<file path="src/rtl/sprite_anim_sequencer.sv">
// Animated-sprite sequencer: picks the displayed frame, holds it for HOLD_TICKS
// clocks, commits changes only at video frame start, and builds the upscaled ROM address.
module sprite_anim_sequencer #(
  parameter int pA         = 10,
  parameter int NUM_FRAMES = 6,
  parameter int HOLD_TICKS = 20_000_000,
  parameter int CW         = 28,
  parameter int SCALE      = 5,
  parameter int SPR_W      = 128,
  parameter int SPR_H      = 96,
  parameter int AW         = 14
) (
  input  logic          clk,
  input  logic          rst,
  input  logic [pA-1:0] pix_x,
  input  logic [pA-1:0] pix_y,
  input  logic          pix_v,
  input  logic          frame_start,
  input  logic          run,
  input  logic          oneshot,
  output logic [2:0]    frame_sel,
  output logic [AW-1:0] rom_addr,
  output logic          addr_valid,
  output logic          wrap,
  output logic          done
);

  localparam int XW   = $clog2(SCALE + 1);
  localparam int COLW = $clog2(SPR_W + 1);
  localparam int ROWW = $clog2(SPR_H + 1);
  localparam int BW   = $clog2(SPR_W * SPR_H + SPR_W + 1);

  localparam logic [CW-1:0]   HOLD_MAX   = CW'(HOLD_TICKS - 1);
  localparam logic [2:0]      LAST_FRAME = 3'(NUM_FRAMES - 1);
  localparam logic [XW-1:0]   SUB_MAX    = XW'(SCALE - 1);
  localparam logic [COLW-1:0] COL_MAX    = COLW'(SPR_W);
  localparam logic [ROWW-1:0] ROW_MAX    = ROWW'(SPR_H);
  localparam logic [BW-1:0]   LINE_STEP  = BW'(SPR_W);

  typedef enum logic [1:0] {ST_IDLE, ST_PLAY, ST_DONE} state_t;

  state_t        state_q, state_d;
  logic [CW-1:0] hold_cnt, hold_d;
  logic          pending, pending_d;
  logic [2:0]    frame_d;
  logic          done_d, wrap_d;
  logic          expiry, advance;

  assign expiry  = (hold_cnt == HOLD_MAX);
  // Uses the registered pending, so an expiry coinciding with frame_start waits a frame.
  assign advance = frame_start && pending;

  // NOTE: sequential state uses non-blocking (<=) so every register samples pre-edge values.
  always_ff @(posedge clk or posedge rst) begin
    if (rst) begin
      state_q   <= ST_IDLE;
      frame_sel <= '0;
      hold_cnt  <= '0;
      pending   <= 1'b0;
      done      <= 1'b0;
      wrap      <= 1'b0;
    end else begin
      state_q   <= state_d;
      frame_sel <= frame_d;
      hold_cnt  <= hold_d;
      pending   <= pending_d;
      done      <= done_d;
      wrap      <= wrap_d;
    end
  end

  // NOTE: every signal gets a default first so no path through the case infers a latch.
  always_comb begin
    state_d   = state_q;
    frame_d   = frame_sel;
    hold_d    = hold_cnt;
    pending_d = pending;
    done_d    = done;
    wrap_d    = 1'b0;
    case (state_q)
      ST_IDLE: begin
        hold_d    = '0;
        pending_d = 1'b0;
        done_d    = 1'b0;
        if (frame_start) frame_d = '0;
        if (run) state_d = ST_PLAY;
      end
      ST_PLAY: begin
        if (!run) begin
          state_d   = ST_IDLE;
          hold_d    = '0;
          pending_d = 1'b0;
        end else begin
          hold_d    = expiry ? '0 : hold_cnt + CW'(1);
          pending_d = expiry || (pending && !advance);
          if (advance) begin
            if (frame_sel < LAST_FRAME) begin
              frame_d = frame_sel + 3'd1;
            end else if (!oneshot) begin
              frame_d = '0;
              wrap_d  = 1'b1;
            end else begin
              done_d    = 1'b1;
              pending_d = 1'b0;
              state_d   = ST_DONE;
            end
          end
        end
      end
      ST_DONE: begin
        pending_d = 1'b0;
        if (!run) begin
          state_d = ST_IDLE;
          done_d  = 1'b0;
        end
      end
      default: state_d = ST_IDLE;
    endcase
  end

  logic [XW-1:0]   xsub, ysub, xsub_cur;
  logic [COLW-1:0] col, col_cur;
  logic [ROWW-1:0] row;
  logic [BW-1:0]   base;
  logic            pix_v_q;
  logic            line_start;

  // Column position restarts on the first pixel of a line, so that pixel uses column 0.
  assign line_start = pix_v && (pix_x == '0);
  assign xsub_cur   = line_start ? '0 : xsub;
  assign col_cur    = line_start ? '0 : col;

  always_ff @(posedge clk or posedge rst) begin
    if (rst) begin
      xsub       <= '0;
      col        <= '0;
      ysub       <= '0;
      row        <= '0;
      base       <= '0;
      pix_v_q    <= 1'b0;
      rom_addr   <= '0;
      addr_valid <= 1'b0;
    end else begin
      pix_v_q    <= pix_v;
      addr_valid <= pix_v && (col_cur < COL_MAX) && (row < ROW_MAX);
      if (pix_v) begin
        rom_addr <= AW'(base + BW'(col_cur));
        if (xsub_cur == SUB_MAX) begin
          xsub <= '0;
          col  <= (col_cur == COL_MAX) ? col_cur : col_cur + COLW'(1);
        end else begin
          xsub <= xsub_cur + XW'(1);
          col  <= col_cur;
        end
      end
      if (frame_start) begin
        row  <= '0;
        ysub <= '0;
        base <= '0;
      end else if (pix_v_q && !pix_v) begin
        if (ysub == SUB_MAX) begin
          ysub <= '0;
          if (row != ROW_MAX) begin
            row  <= row + ROWW'(1);
            base <= base + LINE_STEP;
          end
        end else begin
          ysub <= ysub + XW'(1);
        end
      end
    end
  end

  // Row position comes from the line counters; the row input is not needed.
  logic unused_pix_y;
  assign unused_pix_y = ^pix_y;

endmodule

</file>
<file path="config.mk">
export PLATFORM = asap7
export DESIGN_NAME = sprite_anim_sequencer
export DESIGN_NICKNAME = d
export VERILOG_FILES = /design/src/rtl/sprite_anim_sequencer.sv
export SDC_FILE = /design/constraint.sdc
export NUM_CORES = 1
export LEC_CHECK = 0
export BUFFER_PORTS_ARGS = -buffer_cell BUFx4_ASAP7_75t_R
export CAP_MARGIN = 40
export CORE_MARGIN = 2.5
export CORE_UTILIZATION = 55
export CORNER = TC
export CTS_BUF_LIST = BUFx4_ASAP7_75t_R
export DETAILED_ROUTE_END_ITERATION = 7
export GPL_TIMING_DRIVEN = 0
export PLACE_DENSITY = 0.87
export SYNTH_ARGS = -nofsm -noshare
export SYNTH_HDL_FRONTEND = slang
export SYNTH_SLANG_ARGS = --single-unit
</file>
<file path="constraint.sdc">
# times in ps, capacitances in fF
create_clock -name clk -period 320 [get_ports clk]
set_clock_uncertainty 5 [all_clocks]
set_input_delay 16 -clock clk [delete_from_list [all_inputs] [get_ports clk]]
set_output_delay 16 -clock clk [all_outputs]
set_load 1 [all_outputs]
</file>
==> flow_metrics.tcl <==
set metrics [dict create \
    run_status "finished, final reports clean" \
    ios 46 \
    first_pass_iters 4 \
    final_net_count 608 \
    period_needed_ps 317 \
    cts_num_sinks 80 \
    overflow 0 \
    post-route-period-util 0.991 \
    place_hpwl_um 876 \
    row_count 38 \
    dieArea_um2 246 \
    fin_util 0.704 \
    end_kind "flip-flop" \
    cap_violations 0 \
    total_leakage_power_nw 57.1 \
    rsz0062_at_grt "yes" \
    setup_violations 0 \
    area_growth_syn_to_layout_pct 22.0 \
    drt_iter0_markers 118 \
    cts_buffers 9 \
    htreeDepth 3 \
    die_h_um 15.7 \
    clock_latency_ps 64 \
    yosysUniqueCellTypes 29 \
    grt_max_degree 29 \
    num_vias 4509 \
    drc 0 \
    cts_tree "done" \
    worstPathRequired_ps 360 \
    yosysTopAreaCell "DFFASRHQNx1" \
    syn_inst 427 \
    io_buffers 35 \
    clk_pin_slew_worst_paths_ps 24 \
    clk_path_buf_depth 2 \
    cp_max_fo 6 \
    syn-cell-area_um2 62.6 \
    grt_pass1_wl_mm 1.90 \
    die_w_um 15.7 \
    synthDominantCellAreaShare 0.484 \
    synth_flop_cell "DFFASRHQNx1" \
    clock.fmax_ghz 3.15 \
    async_reset_ff_frac 1.00 \
    ys_seq_elements 80 \
    worst_pin_slew_ps 84.1 \
    cts-root-buf "BUFx4" \
    start_util 0.577 \
    core-area_um2 109 \
    maxSlewViolCount 0 \
    drt_wl_total_mm 1.17 \
    hold_viol_final 0 \
    start_kind "flip-flop" \
    via_per_inst 6.80 \
    grt_pass1_vias 4104 \
    antenna_cells 0 \
    power.density_mw_per_mm2 8070 \
    gp_congestion 0.580 \
    syn_avg_cell_area_um2 0.147 \
    yosysSeqAreaShare 0.484 \
    final.setup.tns_ps 0 \
    detail-route-antenna-nets 0 \
    cp.arrival_ps 357 \
    ys_top_cells_by_area "DFFASRHQNx1, AND3x1, AO21x1" \
    ys_warn_count 1 \
    hp-class "in -> async" \
    final_layout_size_suffix_gt1_frac 0.312 \
    critPathKind "reg -> reg" \
    grtUsageTotal 0.0572 \
    wl_per_cell_um 1.77 \
    slew_headroom 0.737 \
    ir_worst_vdd_mv 4.17 \
]
[through the flow]
| stage | setup slack [ps] | cell area (um^2) | hold slack [ps] | total power [mW] | instances |
|---|---|---|---|---|---|
| floorplan | 3.66 | 66.1 | 0.624 | 0.406 | 506 |
| global placement | -8.15 | 71.9 | 25.4 | 0.449 | 617 |
| detailed placement | -13.1 | 72.7 | 25.5 | 0.456 | 620 |
| CTS | 0.467 | 75.5 | 1.15 | 0.618 | 653 |
| global route | -4.88 | 76.4 | 0.458 | 0.640 | 663 |
| finish | 2.91 | 76.4 | 1.94 | 0.617 | 663 |
[worst paths after layout]
check	from	endpoint	slack [ps]	depth (start not counted)
setup reg to reg	hold_cnt[12]	hold_cnt[27]	3	6
max in group asynchronous	rst	base[9]	204	6
hold / removal	rst	hold_cnt[24]	2	4
setup / recovery	hold_cnt[12]	hold_cnt[27]	3	6
hold reg to reg	rom_addr[1]	rom_addr[1]	52	1
min in group clk	pix_v	pix_v_q	7	4
[registers in the layout (all words and copies together), names as in the netlist, 2 cells and up]
| name | cells |
|---|---|
| base | 7 |
| col | 8 |
| frame_sel | 3 |
| hold_cnt | 28 |
| rom_addr | 14 |
| row | 7 |
| state_q | 2 |
| xsub | 3 |
| ysub | 3 |
[power breakdown]
group	total (mW)	internal, mW	switching, mW	leakage [nW]
Combinational	0.176	0.0946	0.0810	43.3
Sequential	0.278	0.242	0.0356	12.2
Clock	0.164	0.0659	0.0976	1.59
[repair_timing]
item	in CTS	in global routing
endpoints found under the hold margin	23	0
setup buffers	6	9
pin swaps	3	5
hold buffers	11	0
gates cloned	0	1
gates resized for setup	0	3
endpoints found under the setup margin	9	7
[Yosys cell counts (3+ instances only)]
cell type and count:
XNOR2x2 13, OA21x2 15, NOR3x1 3, AND3x1 31, OR4x1 13, DFFASRHQNx1 80
AO21x1 31, OA211x2 16, INVx1 52, NAND2x1 8, XOR2x2 10, OR2x2 8
NOR2x1 23, AND2x2 23, AOI21x1 7, OR3x1 30, OR5x1 10, BUFx2 11
OAI21x1 23, AND5x1 3, AND4x1 9
[final cells by class]
type | instances | area, um^2
multi-input combinational | 281 | 29.0
clock inverter | 5 | 0.306
timing repair buffer | 65 | 6.58
sequential | 80 | 30.3
buffer | 13 | 1.09
clock buffer | 11 | 1.12
inverter | 52 | 2.32
tie | 80 | 3.50
tap | 76 | 2.22
fill | 483 | 32.2
[layer usage]
| metal | vias to the layer above | routed length, um | track usage |
|---|---|---|---|
| M5 | 0 | 44 | 0.0193 |
| M4 | 40 | 118 | 0.0139 |
| M7 | - | 0 | 0 |
| M3 | 300 | 608 | 0.117 |
| M1 | 1711 | - | - |
| M2 | 2458 | 400 | 0.128 |
| M6 | 0 | 0 | 0 |
[critical path: stages, from the launching register on]
cell and delay (ps):
DFFASRHQNx1 73, OR3x1 38, OR5x1 64, OR3x1 48, BUFx6f 27, OAI21x1 13
AND3x2 28
[logic make-up (layout without fill, tap and decap cells)]
| kind of cell | Yosys count | after routing | synth area share |
|---|---|---|---|
| compound gates | 94 | 94 | 0.158 |
| xor+xnor | 23 | 23 | 0.0589 |
| buf+inv | 65 | 146 | 0.0528 |
| flops | 80 | 80 | 0.484 |
| other cells | 1 | 80 | 0.000698 |
| simple gates | 164 | 164 | 0.245 |
[placed cells by master (no fill, tap or decap), types with 3 or more instances in the layout]
cell and count:
AND2x2 23, AND3x1 31, AND4x1 9, AND5x1 3, AO21x1 31, AOI21x1 7, BUFx2 23, BUFx3 15
BUFx4 46, DFFASRHQNx1 80, INVx1 50, INVx2 5, NAND2x1 8, NOR2x1 23, NOR3x1 3, OA211x2 16
OA21x2 15, OAI21x1 23, OR2x2 8, OR3x1 30, OR4x1 13, OR5x1 10, TIEHIx1 80, XNOR2x2 13
XOR2x2 10
(Power assumes the default switching activity.)
